**src/rtl/sev_seg_scan.sv**
```systemverilog
// Two-digit multiplexed 7-segment scanner with anti-ghost blanking and
// boundary-synchronous digit update so a digit never changes mid-slot.
module sev_seg_scan #(
  parameter logic [15:0] DIV       = 16'd50000,
  parameter logic [15:0] BLANK_CYC = 16'd500
) (
  input  logic       clk,
  input  logic       rst_n,
  input  logic       load,
  input  logic [3:0] dig0,
  input  logic [3:0] dig1,
  input  logic       blank_lz,
  output logic [6:0] seg,
  output logic [1:0] an,
  output logic       ld_ack
);

  localparam logic [15:0] LAST = DIV - 16'd1;

  logic [15:0] cnt_reg;
  logic        slot_reg;
  logic        pending_reg;
  logic        boundary;
  logic [7:0]  dig_cat;
  logic [7:0]  disp_flat;
  logic [13:0] dec_flat;
  logic [6:0]  seg_next;
  logic [1:0]  an_next;

  assign boundary = (cnt_reg == LAST);
  assign dig_cat  = {dig1, dig0};

  function automatic logic [6:0] hex2seg(input logic [3:0] v);
    case (v)
      4'h0:    hex2seg = 7'h40;
      4'h1:    hex2seg = 7'h79;
      4'h2:    hex2seg = 7'h24;
      4'h3:    hex2seg = 7'h30;
      4'h4:    hex2seg = 7'h19;
      4'h5:    hex2seg = 7'h12;
      4'h6:    hex2seg = 7'h02;
      4'h7:    hex2seg = 7'h78;
      4'h8:    hex2seg = 7'h00;
      4'h9:    hex2seg = 7'h10;
      4'hA:    hex2seg = 7'h08;
      4'hB:    hex2seg = 7'h03;
      4'hC:    hex2seg = 7'h46;
      4'hD:    hex2seg = 7'h21;
      4'hE:    hex2seg = 7'h06;
      default: hex2seg = 7'h0E;
    endcase
  endfunction

  // Per digit: shadow takes every load; the displayed copy only moves at a
  // slot boundary, either straight from the inputs or from the shadow.
  genvar gi;
  for (gi = 0; gi < 2; gi++) begin : g_digit
    logic [3:0] shadow_reg;
    logic [3:0] disp_reg;

    always_ff @(posedge clk or negedge rst_n) begin
      if (!rst_n) begin
        shadow_reg <= 4'd0;
        disp_reg   <= 4'd0;
      end else begin
        if (load) shadow_reg <= dig_cat[gi*4 +: 4];
        if (boundary && load) disp_reg <= dig_cat[gi*4 +: 4];
        else if (boundary && pending_reg) disp_reg <= shadow_reg;
      end
    end

    assign disp_flat[gi*4 +: 4] = disp_reg;
    assign dec_flat[gi*7 +: 7]  = hex2seg(disp_reg);
  end

  always_comb begin
    seg_next = 7'h7F;
    an_next  = 2'b11;
    if (cnt_reg >= BLANK_CYC) begin
      if (!slot_reg) begin
        an_next  = 2'b10;
        seg_next = dec_flat[6:0];
      end else if (!(blank_lz && (disp_flat[7:4] == 4'd0))) begin
        an_next  = 2'b01;
        seg_next = dec_flat[13:7];
      end
    end
  end

  always_ff @(posedge clk or negedge rst_n) begin
    if (!rst_n) begin
      cnt_reg     <= 16'd0;
      slot_reg    <= 1'b0;
      pending_reg <= 1'b0;
      seg         <= 7'h7F;
      an          <= 2'b11;
      ld_ack      <= 1'b0;
    end else begin
      seg    <= seg_next;
      an     <= an_next;
      ld_ack <= boundary && (load || pending_reg);
      if (boundary) begin
        cnt_reg     <= 16'd0;
        slot_reg    <= ~slot_reg;
        pending_reg <= 1'b0;
      end else begin
        cnt_reg <= cnt_reg + 16'd1;
        if (load) pending_reg <= 1'b1;
      end
    end
  end

endmodule

```
**config.mk**
```make
export PLATFORM = ihp-sg13g2
export DESIGN_NAME = sev_seg_scan
export DESIGN_NICKNAME = d
export VERILOG_FILES = /design/src/rtl/sev_seg_scan.sv
export SDC_FILE = /design/constraint.sdc
export NUM_CORES = 1
export LEC_CHECK = 0
export ABC_AREA = 0
export BUFFER_PORTS_ARGS = -buffer_cell sg13g2_buf_4
export CORE_AREA = 22 22 117 167
export DETAILED_ROUTE_END_ITERATION = 8
export DIE_AREA = 0 0 139 189
export PLACE_DENSITY_LB_ADDON = 0.08
export SKIP_CTS_REPAIR_TIMING = 1
export SLEW_MARGIN = 20
export SYNTH_ARGS = -nofsm -noshare
export SYNTH_HDL_FRONTEND = slang
export SYNTH_SLANG_ARGS = --single-unit
```
**constraint.sdc**
```tcl
create_clock -name clk -period 1.3 [get_ports clk]
set_clock_uncertainty 0.1 [all_clocks]
set_input_delay 0.39 -clock clk [delete_from_list [all_inputs] [get_ports clk]]
set_output_delay 0.39 -clock clk [all_outputs]
set_load 0.01 [all_outputs]
```
# == After elaboration in Yosys (flattened, before gate mapping) ==
# Memory sizes are Yosys's and may differ from the RTL's.
# Cells that the tools add are included.
# W data, S select, Z words.
# word_totals
reg_bits,44
rom_bits,224
input_bits,12
out_inout_bits,10
word_cells,37
memories,2
# mem_list
name,words,word_bits,read_ports,rd_clocked_by_memory_dff,wr,line_no,rtl
(no name shown),16,7,1,0,0,34,case (v)
(no name shown),16,7,1,0,0,34,
# classes
addsub,1
order_cmp,1
eq_ne,1
mux,13
n_bitwise,1
reduce_logical,8
# op_table
op,n
$mux W7,3
$add A16 B1 Y16 const B,1
$eq A16 B16 Y1 const B,1
$ge A16 B9 Y1 const B,1
$mux W16,1
$mux W4,4
$mux W2,3
$logic_and A1 B1 Y1,4
$logic_not A4 Y1,1
$reduce_bool A2 Y1,2
$mux W1,2
$logic_or A1 B1 Y1,1
$not A1 Y1,1

# == Longest topological paths before layout ==
# Gate-level depths: netlist of the first run.
# logic_depth
word_depth,5
mapped_depth,6
mapped_depth_nobuf,5

# == Least setup slack after synthesis of the first run ==
# No wires, ideal clock.
# synth_path
path_kind,input to register
from,input load
to,register g_digit[0].disp_reg[2]
setup_time_ps,122
t_arrival_ps,1081
required_time_ps,1078
path_slack_ps,-3
stages,5
n_path_buf,2
path_cell_list,buf_1 -> nor2_1 -> nor4_1 -> buf_2 -> mux2_1
# synth_between
elab_chain_len,2
elab_cells_between_ends,3
cone_classes,1 x mux; 2 x reduce/logical
# synth_rtl
item,line_no,rtl
start: declaration,9,"input logic load,"
$logic_and A1 B1 Y1 (*),67,if (boundary && load) disp_reg <= dig_cat[gi*4 +: 4];
$mux W4 / $reduce_bool A2 Y1 (equally long branches),--,
end signal: assignment,67,
end signal: assignment,68,else if (boundary && pending_reg) disp_reg <= shadow_reg;
end: declaration,59,logic [3:0] disp_reg;
# Mark *: on every way between the ends. The rest lies on a longest branch, timed or not.
# A chain may end at the register's enable or synchronous reset.

# == Worst setup path in the final report of the first run ==
# layout_path
from,register cnt_reg[9]
to,register cnt_reg[14]
# layout_between
elab_chain_len,2
elab_cells_between_ends,3
cone_classes,1 x add/sub; 1 x eq/ne; 1 x mux
# layout_rtl
item,line_no,rtl
start: declaration,20,logic [15:0] cnt_reg;
start signal: assignment,107,cnt_reg <= cnt_reg + 16'd1;
$add A16 B1 Y16 / $eq A16 B16 Y1 (equally long branches),"107, 30",
$mux W16 (*),102,if (boundary) begin
# Marks and branches as above.

==> results.txt, run 1 <==
----------------------------------------------------
[Status]
  Outcome ... completed

[Logic synthesis]
  Average size of a mapped cell ... 17.7 µm²
  Synthesized instance count ... 223
  Main combinational cell family by area after synthesis ... simple AND/OR/NAND/NOR gates
  Post-Synthesis Net Count ... 235
  Share of the yosys chip area belonging to registers ... 54.5%
  Flop and latch count out of synthesis ... 44
  Leading cell types by total area after synthesis ... dfrbpq_1 55%, mux2_1 7.8%, o21ai_1 4.1%
  Xor/xnor cell area share of the yosys netlist ... 5.88%
  Number of different library cells in the post-synthesis netlist ... 25
  Total number of yosys warnings ... 1
  Compound-gate portion of the synthesized area ... 7.39%
  Post-synthesis share of cell area spent on and, or, nand and nor gates ... 19.1%
  Post-synthesis mux area share ... 7.81%
  Share of the synthesized area in the top cell type ... 54.5%
  Dominant cell type by area after synthesis ... dfrbpq_1
  Cell area after synthesis ... 0.00395 mm²

[Route]
  Antenna viol nets, final ... 0
  Routed wire length per instance ... 25.0 µm
  Highest routed metal layer ... Metal4
  Post-detailed-route via-to-cell ratio ... 5.55
  First drt pass iteration count ... 4
  DRC violation count after routing ... 0
  Drt first-iter violations ... 44
  Total Metal4 wirelength after detailed routing ... 37 µm
  Metal3 layer wire length in the routed design ... 2580 µm
  Post-Route WL ... 7390 µm
  Total number of vias ... 1642
  Post-route Metal2 wirelength ... 4770 µm

[CTS]
  Deepest clock path buffer count ... 2
  Later-pin clock latency in the skew report ... 0.17 ns
  CTS clock-pin slew for the worst setup and hold paths ... 0.03 ns
  CTS tree ... done
  Total clock buffers created by CTS ... 9
  Sinks on Clock Net ... 44
  CTS root buffer ... buf_8
  H-tree depth reported by CTS ... 3

[Final layout]
  Share of cells above drive strength 1 ... 17.2%
  Non-Filler Cell Area, Final ... 0.00486 mm²
  Area grow syn2layout ... 23.1%
  Number of nets in the finished design ... 306
  # diodes ... 0
  Leading cell type in the layout, fill and taps excluded ... dfrbpq_1
  Leading cell types in the layout, fill and taps excluded ... 44 x dfrbpq_1, 37 x buf_1, 25 x inv_1, 23 x buf_4, 19 x nand2_1
  Share of the core filled with cells ... 35.8%
  Combined area of the multi-input logic cells ... 0.00163 mm²
  Sequential cell area ... 0.00216 mm²
  Flip-flop count of the largest register, all copies and words added ... 16
  Filler Cells Inserted ... 894

[Worst setup path]
  Critical-path maximum fanout ... 6
  Startpoint type of the worst setup path ... flip-flop
  Crit Path Class ... flip-flop to flip-flop
  Signal arrival time at the worst endpoint ... 1.18 ns
  Kind of end point of the critical path ... flip-flop
  Cells traversed along the worst timing path ... nand4_1, nor4_2, buf_2, nand2_1, xor2_1, nor2_1
  Reg2reg setup slack ... 0.07 ns
  Slowest stage cell, crit path ... dfrbpq_1
  Maximum cell stage delay along the critical path ... 0.26 ns
  Worst path required time ... 1.25 ns

[Power and ir drop]
  Switching power of the nets ... 0.000422 W
  Peak ir drop on the vdd network ... 3290 µV
  Portion of total power attributed to the clock network ... 30.3%
  Internal Power ... 0.00243 W
  Switching share of power ... 14.8%
  Power per cell area ... 586 mW/mm²
  Leakage power ... 564 nW
  Combinational fraction of design power ... 4.5%
  Part of the total power dissipated in sequential elements ... 65.2%

[Floorplanning]
  Boundary pin count ... 22
  Starting utilization of the core area ... 29.1%
  Core area ... 0.0136 mm²
  Vertical die dimension ... 189 µm
  Number of well taps ... 0
  Horizontal die dimension ... 139 µm
  Standard-cell rows ... 38
  Area of the die ... 0.0263 mm²

[STA]
  Max transition margin ... 90.8%
  Final period demand of the worst path ... 1.23 ns
  Measured slew at the worst slew-check pin ... 0.231 ns
  Final setup violating endpoints ... 0
  Number of failing hold endpoints at the final stage ... 0
  Pins Over Slew Limit ... 0
  Maximum frequency from static timing analysis ... 815 MHz
  Number of max-fanout violations in the final report ... 0
  Final worst-path cycle share ... 94.3%

[Hold path]
  Type of the worst min-delay path ... flip-flop to flip-flop

[Global route]
  GRT Resource Usage Total ... 4.22%
  Total global routing overflow ... 0
  Number of global-route vias before repair ... 1750
  Maximum number of pins on one net before global-route repair ... 9
  Number of antenna violations at the first check in global routing ... 0
  Wire length of the first global-routing pass ... 11800 µm

[Flow run]
  # Max-Cap Violations ... 0

[Placed design]
  Number of buffers added on ports ... 21
  Sum of net half-perimeters after detailed placement ... 5860 µm
  Final weighted congestion in routability-driven placement ... 0.478
  Cell area after placement ... 0.00456 mm²

----------------------------------------------------
[layer usage]
metal,GRT usage (%),vias up
Metal5,0,-
Metal2,12.5,700
Metal3,5.31,4
Metal1,-,938
Metal4,0,0
[area by class of cell]
| type | count | share of cell area [%] |
|---|---|---|
| sequential | 44 | 44.3 |
| clock buffer | 9 | 4.36 |
| timing repair buffer | 72 | 14.9 |
| clock inverter | 4 | 0.448 |
| inverter | 21 | 2.35 |
| multi-input combinational | 146 | 33.6 |
[metrics by stage]
stage	total power, W	setup WS (ns)	setup TNS, ns	instances	hold slack (ns)
finish	0.00285	0.0736	0	296	0.218
global route	0.00296	-0.0302	-0.0444	296	0.230
CTS	0.00289	0.0148	0	294	0.221
detailed placement	0.00201	0.0221	0	281	0.210
global placement	0.00201	0.0404	0	281	0.210
floorplan	0.00194	0.0343	0	223	0.169
[power groups by stage]
| stage | combinational (W) | sequential (W) | clock, W |
|---|---|---|---|
| after floorplan | 0.0000720 | 0.00187 | 0 |
| after global placement | 0.000133 | 0.00188 | 0 |
| after detailed placement | 0.000132 | 0.00188 | 0 |
| after CTS | 0.000132 | 0.00186 | 0.000894 |
| after global routing | 0.000145 | 0.00186 | 0.000953 |
| final | 0.000129 | 0.00186 | 0.000863 |
[final timing paths]
path | cells past startpoint | from | endpoint
max in group asynchronous | 2 | rst_n | cnt_reg[12]
worst min register to register | 1 | g_digit[1].shadow_reg[0] | g_digit[1].shadow_reg[0]
worst max register to register | 6 | cnt_reg[9] | cnt_reg[14]
min in group asynchronous | 1 | rst_n | cnt_reg[9]
worst min-delay path | 1 | g_digit[1].shadow_reg[0] | g_digit[1].shadow_reg[0]
worst max-delay path | 6 | cnt_reg[9] | cnt_reg[14]
[cells by family (layout without fill, tap and decap cells)]
| group | after synthesis | count (layout) |
|---|---|---|
| flip-flops | 44 | 44 |
| AO/OA/AOI/OAI | 30 | 30 |
| XOR/XNOR | 16 | 16 |
| buffers and inverters | 33 | 106 |
| AND/OR/NAND/NOR | 83 | 83 |
| multiplexers | 17 | 17 |
[synthesized netlist by cell type (all sizes together)]
master  count
buf        12
a221oi      1
a21o        3
or4         2
inv        21
o21ai      18
xnor2      11
nor2       14
xor2        5
nor2b       4
nand4      12
dfrbpq     44
nand3      14
or2         2
nor4        4
nand3b      3
nor3        4
nand2b      5
mux2       17
a21oi       6
nand2      19
a22oi       2
[worst max-delay path: cells and delay by family, from the launching register on]
kind / cells / cell delay [ns]
flip-flops: 1 / 0.26
XOR/XNOR: 1 / 0.10
buffers and inverters: 1 / 0.13
AND/OR/NAND/NOR: 4 / 0.50
(Power assumes the default switching activity.)
==> run 2: changes to the inputs <==
--- a/config.mk
+++ b/config.mk
@@ -13,2 +13,3 @@
 export PLACE_DENSITY_LB_ADDON = 0.08
+export REMOVE_ABC_BUFFERS = 1
 export SKIP_CTS_REPAIR_TIMING = 1
--- a/constraint.sdc
+++ b/constraint.sdc
@@ -4,2 +4,2 @@
 set_output_delay 0.39 -clock clk [all_outputs]
-set_load 0.01 [all_outputs]
+set_load 0.05 [all_outputs]
==> run 2 against run 1 <==
Count of clock-buffer cells in the layout unchanged; wire length grew 2.5%; largest power group unchanged; sequential power about the same.
==> results.txt, run 2 (synthesis results as in run 1) <==
----------------------------------------------------
[Status]
  Outcome ... completed

[CTS]
  Sinks on Clock Net ... 44 (unchanged)
  CTS tree ... done
  CTS clock-pin slew for the worst setup and hold paths ... 0.03 ns (about the same)
  Total clock buffers created by CTS ... 9 (unchanged)
  CTS root buffer ... buf_8
  H-tree depth reported by CTS ... 3 (unchanged)
  Deepest clock path buffer count ... 2 (unchanged)
  Later-pin clock latency in the skew report ... 0.18 ns (about the same)

[Placed design]
  Final weighted congestion in routability-driven placement ... 0.484 (+1.4%)
  Post-place setup slack ... -0.0328 ns (-0.0550 ns)
  Sum of net half-perimeters after detailed placement ... 5920 µm (+1.0%)
  Number of buffers added on ports ... 21 (unchanged)
  Placed Instances ... 288 (+2.5%)

[Floorplanning]
  Core area ... 0.0136 mm² (unchanged)
  Boundary pin count ... 22 (unchanged)
  Vertical die dimension ... 189 µm (unchanged)
  Horizontal die dimension ... 139 µm (unchanged)
  Number of well taps ... 0 (unchanged)
  Area of the die ... 0.0263 mm² (unchanged)
  Standard-cell rows ... 38 (unchanged)
  Starting utilization of the core area ... 29.1% (unchanged)

[Route]
  First drt pass iteration count ... 4 (unchanged)
  Drt first-iter violations ... 85 (+93%)
  DRC violation count after routing ... 0 (unchanged)
  Post-Route WL ... 7570 µm (+2.5%)
  Antenna viol nets, final ... 0 (unchanged)
  Routed wire length per instance ... 24.8 µm (-0.53%)
  Post-detailed-route via-to-cell ratio ... 5.68 (+2.4%)
  Total number of vias ... 1732 (+5.5%)

[Final layout]
  Leading cell type in the layout, fill and taps excluded ... buf_1
  # diodes ... 0 (unchanged)
  Area grow syn2layout ... 24.4%
  Share of cells above drive strength 1 ... 15.7% (-1.5 points)
  Leading cell types in the layout, fill and taps excluded ... 46 x buf_1, 44 x dfrbpq_1, 25 x inv_1, 25 x buf_4, 19 x nand2_1
  Number of nets in the finished design ... 315 (+2.9%)
  Flip-flop count of the largest register, all copies and words added ... 16 (unchanged)
  Finished Layout Cells ... 305 (+3.0%)

[Power and ir drop]
  Switching share of power ... 15.2% (+0.38 points)
  Internal Power ... 0.00243 W (about the same)
  Power per cell area ... 583 mW/mm² (-0.57%)
  Portion of total power attributed to the clock network ... 30.6% (+0.3 points)
  Switching power of the nets ... 0.000435 W (+3.1%)
  Peak ir drop on the vdd network ... 4700 µV (+43%)
  Combinational fraction of design power ... 4.5% (about the same)
  Part of the total power dissipated in sequential elements ... 64.9% (-0.3 points)
  Leakage power ... 564 nW (about the same)

[Global route]
  Total global routing overflow ... 0 (unchanged)
  Maximum number of pins on one net before global-route repair ... 9 (unchanged)
  Number of global-route vias before repair ... 1830 (+4.6%)
  GRT Resource Usage Total ... 4.24% (+0.015 points)
  Number of antenna violations at the first check in global routing ... 0 (unchanged)
  Wire length of the first global-routing pass ... 12000 µm (+2.2%)

[STA]
  Maximum frequency from static timing analysis ... 784 MHz (-3.8%)
  Final setup violating endpoints ... 0 (unchanged)
  Measured slew at the worst slew-check pin ... 0.223 ns (-0.00794 ns)
  Pins Over Slew Limit ... 0 (unchanged)
  Unrepaired setup endpoints after global routing ... true
  Post-layout worst setup margin ... 0.0250 ns (-0.0486 ns)
  Max transition margin ... 91.1% (+0.32 points)
  Final worst-path cycle share ... 98.1% (+3.7 points)
  Final period demand of the worst path ... 1.28 ns (+0.0486 ns)
  Number of max-fanout violations in the final report ... 0 (unchanged)
  Number of failing hold endpoints at the final stage ... 0 (unchanged)

[Flow run]
  # Max-Cap Violations ... 0 (unchanged)

[Worst setup path]
  Worst R2R End ... seg[5]
  Signal arrival time at the worst endpoint ... 1.23 ns (+0.05 ns)
  Kind of end point of the critical path ... flip-flop
  Startpoint type of the worst setup path ... flip-flop
  Cell count of the worst reg-to-reg path ... 6 (unchanged)
  Crit Path Class ... flip-flop to flip-flop
  Critical-path maximum fanout ... 5 (-1)
  Reg2reg setup slack ... 0.02 ns (-0.05 ns)
  Worst path required time ... 1.25 ns (about the same)
  Startpoint of the worst register-to-register path ... cnt_reg[13]

[Hold path]
  Worst hold path cell count ... 1 (unchanged)
  Hold Path Origin ... g_digit[0].shadow_reg[3]
  Type of the worst min-delay path ... flip-flop to flip-flop
  Worst hold path endpoint ... g_digit[0].shadow_reg[3]

----------------------------------------------------
## run 2: area by class of cell
| cell class | instances | area, µm² |
|---|---|---|
| multi-input cells | 146 | 1610 |
| inverters | 21 | 114 |
| clock buffers | 9 | 212 |
| repair buffers | 81 | 802 |
| clock inverters | 4 | 21.8 |
| flip-flops and latches | 44 | 2160 |
| fillers | 886 | 8670 |
## run 2: worst max-delay path by stage
| stage | to | start | cells after the start |
|---|---|---|---|
| floorplan | g_digit[0].disp_reg[0] | cnt_reg[0] | 4 |
| global placement | seg[2] | cnt_reg[13] | 6 |
| detailed placement | seg[2] | cnt_reg[13] | 6 |
| CTS | seg[2] | cnt_reg[13] | 6 |
| global route | seg[5] | cnt_reg[12] | 6 |
| finish | seg[5] | cnt_reg[13] | 6 |
## run 2: critical path: stages, from the launching register on
cell      delay (ns)
dfrbpq_1        0.17
or4_1           0.21
buf_4           0.09
or4_1           0.16
o21ai_1         0.19
buf_2           0.16
o21ai_1         0.07
## run 2: metrics by stage
stage	instance area [µm²]	total power, W	hold WS, ns	utilization, %	setup TNS [ns]
after floorplan	3860	0.00193	0.169	-	-4.40
after global placement	4620	0.00201	0.221	34.0	-0.0996
after detailed placement	4620	0.00201	0.217	34.0	-0.123
after CTS	4860	0.00290	0.228	35.8	-0.168
after global routing	4920	0.00296	0.232	36.2	-0.287
final	4920	0.00287	0.226	36.2	0
## run 2: power groups by stage
stage          Combinational, W  Sequential, W  Clock, W
3_5_place_dp           0.000131        0.00188         0
4_1_cts                0.000133        0.00186  0.000904
5_1_grt                0.000146        0.00186  0.000952
6_report               0.000130        0.00186  0.000876
2_1_floorplan         0.0000559        0.00188         0
3_3_place_gp           0.000133        0.00188         0
## run 2: routing by layer
layer   vias to the layer above  GRT usage [%]  routed length, µm
Metal3                       18           5.29               2670
Metal1                      960              -                  -
Metal2                      754           12.6               4850
Metal4                        0              0                 57
Metal5                        -              0                  0
==> run 3: changes to the inputs <==
CORE_AREA = 18 18 113 163   (was 22 22 117 167)
DIE_AREA = 0 0 131 181   (was 0 0 139 189)
==> run 3 against run 2 <==
Flip-flop and latch count did not move; design area rose by 0.33%; non-clock buffer count fell by 1; sequential power barely moved; wire length fell by 2.4%; cell count fell by 0.33%; critical path depth did not move.
==> results.txt, run 3 (synthesis results as in run 1) <==
----------------------------------------------------
[Status]
  Outcome ... completed

[Placed design]
  Number of buffers added on ports ... 21 (unchanged)
  Final weighted congestion in routability-driven placement ... 0.448 (-7.4%)
  Sum of net half-perimeters after detailed placement ... 5740 µm (-3.0%)
  Post-place setup slack ... -0.0271 ns (+0.00568 ns)

[Final layout]
  Leading cell type in the layout, fill and taps excluded ... buf_1
  Leading cell types in the layout, fill and taps excluded ... 45 x buf_1, 43 x dfrbpq_1, 25 x inv_1, 23 x buf_4, 19 x nand2_1
  Filler Cells Inserted ... 895 (+1.0%)
  Flip-flop count of the largest register, all copies and words added ... 16 (unchanged)
  Number of nets in the finished design ... 314 (-0.32%)
  Share of the core filled with cells ... 36.3% (+0.12 points)
  # diodes ... 0 (unchanged)
  Share of cells above drive strength 1 ... 16.8% (+1.0 points)
  Area grow syn2layout ... 24.8%
  Sequential cell area ... 0.00216 mm² (about the same)
  Combined area of the multi-input logic cells ... 0.00163 mm² (+1.1%)

[STA]
  Final worst-path cycle share ... 98.0% (about the same)
  Max transition margin ... 93.0% (+1.9 points)
  Number of failing hold endpoints at the final stage ... 0 (unchanged)
  Number of max-fanout violations in the final report ... 0 (unchanged)
  Final setup violating endpoints ... 0 (unchanged)
  Post-layout worst setup margin ... 0.0254 ns (+0.000387 ns)
  Measured slew at the worst slew-check pin ... 0.176 ns (-0.0473 ns)
  Setup TNS ... 0 ns (unchanged)
  Final period demand of the worst path ... 1.27 ns (-0.000387 ns)
  Maximum frequency from static timing analysis ... 785 MHz (about the same)
  Unrepaired setup endpoints after global routing ... true
  Pins Over Slew Limit ... 0 (unchanged)

[Floorplanning]
  Horizontal die dimension ... 131 µm (-5.8%)
  Area of the die ... 0.0237 mm² (-9.7%)
  Vertical die dimension ... 181 µm (-4.2%)
  Core area ... 0.0136 mm² (unchanged)
  Standard-cell rows ... 38 (unchanged)
  Boundary pin count ... 22 (unchanged)
  Starting utilization of the core area ... 29.1% (unchanged)
  Number of well taps ... 0 (unchanged)

[Worst setup path]
  Startpoint of the worst register-to-register path ... cnt_reg[11]
  Worst path required time ... 1.25 ns (about the same)
  Maximum cell stage delay along the critical path ... 0.23 ns (+0.02 ns)
  Crit path buffers/inverters ... 2 (unchanged)
  Cells traversed along the worst timing path ... or4_1, buf_2, or4_1, o21ai_1, buf_4, o21ai_1
  Startpoint type of the worst setup path ... flip-flop
  Kind of end point of the critical path ... flip-flop
  Cell count of the worst reg-to-reg path ... 6 (unchanged)
  Reg2reg setup slack ... 0.03 ns (about the same)
  Critical-path maximum fanout ... 6 (+1)
  Worst R2R End ... seg[2]
  Slowest stage cell, crit path ... or4_1
  Crit-path leading delay family ... simple AND/OR/NAND/NOR gates
  Signal arrival time at the worst endpoint ... 1.22 ns (about the same)
  Crit Path Class ... flip-flop to flip-flop

[Global route]
  Number of antenna violations at the first check in global routing ... 0 (unchanged)
  Number of global-route vias before repair ... 1770 (-3.3%)
  Total global routing overflow ... 0 (unchanged)
  Maximum number of pins on one net before global-route repair ... 9 (unchanged)
  Wire length of the first global-routing pass ... 11700 µm (-2.7%)
  GRT Resource Usage Total ... 4.60% (+0.36 points)

[Power and ir drop]
  Power per cell area ... 581 mW/mm² (-0.32%)
  Leakage power ... 560 nW (-0.63%)
  Power consumption ... 0.00287 W (about the same)
  Peak ir drop on the vdd network ... 3530 µV (-25%)

[Hold path]
  Worst hold path endpoint ... g_digit[1].shadow_reg[2]
  Hold Path Origin ... g_digit[1].shadow_reg[2]
  Type of the worst min-delay path ... flip-flop to flip-flop
  Worst hold path cell count ... 1 (unchanged)

[CTS]
  CTS root buffer ... buf_8
  Total clock buffers created by CTS ... 9 (unchanged)
  CTS tree ... done
  Sinks on Clock Net ... 44 (unchanged)
  H-tree depth reported by CTS ... 3 (unchanged)
  Later-pin clock latency in the skew report ... 0.17 ns (about the same)
  Deepest clock path buffer count ... 2 (unchanged)
  CTS clock-pin slew for the worst setup and hold paths ... 0.03 ns (about the same)

[Route]
  Post-Route WL ... 7390 µm (-2.4%)
  First drt pass iteration count ... 4 (unchanged)
  Antenna viol nets, final ... 0 (unchanged)
  DRC violation count after routing ... 0 (unchanged)
  Post-detailed-route via-to-cell ratio ... 5.65 (-0.54%)
  Total number of vias ... 1717 (-0.87%)
  Drt first-iter violations ... 56 (-34%)
  Routed wire length per instance ... 24.3 µm (-2.1%)

[Flow run]
  # Max-Cap Violations ... 0 (unchanged)

----------------------------------------------------
==> run 3: cell count changes in the layout (fill, tap and decap cells not counted) <==
cell,previous run,this run
nor4_1,1,0
nor3_1,4,3
buf_8,10,11
buf_1,46,45
dfrbpq_1,44,43
buf_4,25,23
buf_2,9,10
nor4_2,3,4
nor3_2,0,1
dfrbpq_2,0,1
==> run 3: where the power goes <==
group	internal (W)	switching, W
clock	0.000518	0.000358
combinational	0.0000640	0.0000677
sequential	0.00185	0.0000103
==> run 3: worst max path at each step <==
stage | start | end | slack, ns | depth (start not counted)
floorplan | cnt_reg[0] | g_digit[0].disp_reg[0] | -0.50 | 4
global placement | cnt_reg[1] | cnt_reg[14] | -0.04 | 7
detailed placement | cnt_reg[1] | cnt_reg[15] | -0.03 | 6
CTS | cnt_reg[1] | cnt_reg[14] | -0.03 | 7
global route | cnt_reg[11] | seg[1] | -0.03 | 7
finish | cnt_reg[11] | seg[2] | 0.03 | 6
==> run 3: metrics by stage <==
step / hold WS (ns) / instance area (µm²) / cells
after global placement: 0.213 / 4590 / 285
after detailed placement: 0.214 / 4590 / 285
final: 0.224 / 4930 / 304
after CTS: 0.226 / 4830 / 298
after global routing: 0.237 / 4930 / 304
after floorplan: 0.169 / 3860 / 211
==> run 3: layout make-up <==
cell class	instances	share of cell area (%)
clock inverter	4	0.441
timing repair buffer	80	16.2
sequential	44	43.7
multi-input combinational	146	33.0
inverter	21	2.32
clock buffer	9	4.30
==> run 3: metal layers <==
metal / wire [µm] / GRT usage (%) / vias up
Metal1: - / - / 957
Metal2: 4650 / 13.8 / 731
Metal3: 2530 / 5.59 / 29
Metal4: 210 / 0.119 / 0
Metal5: 0 / 0 / -
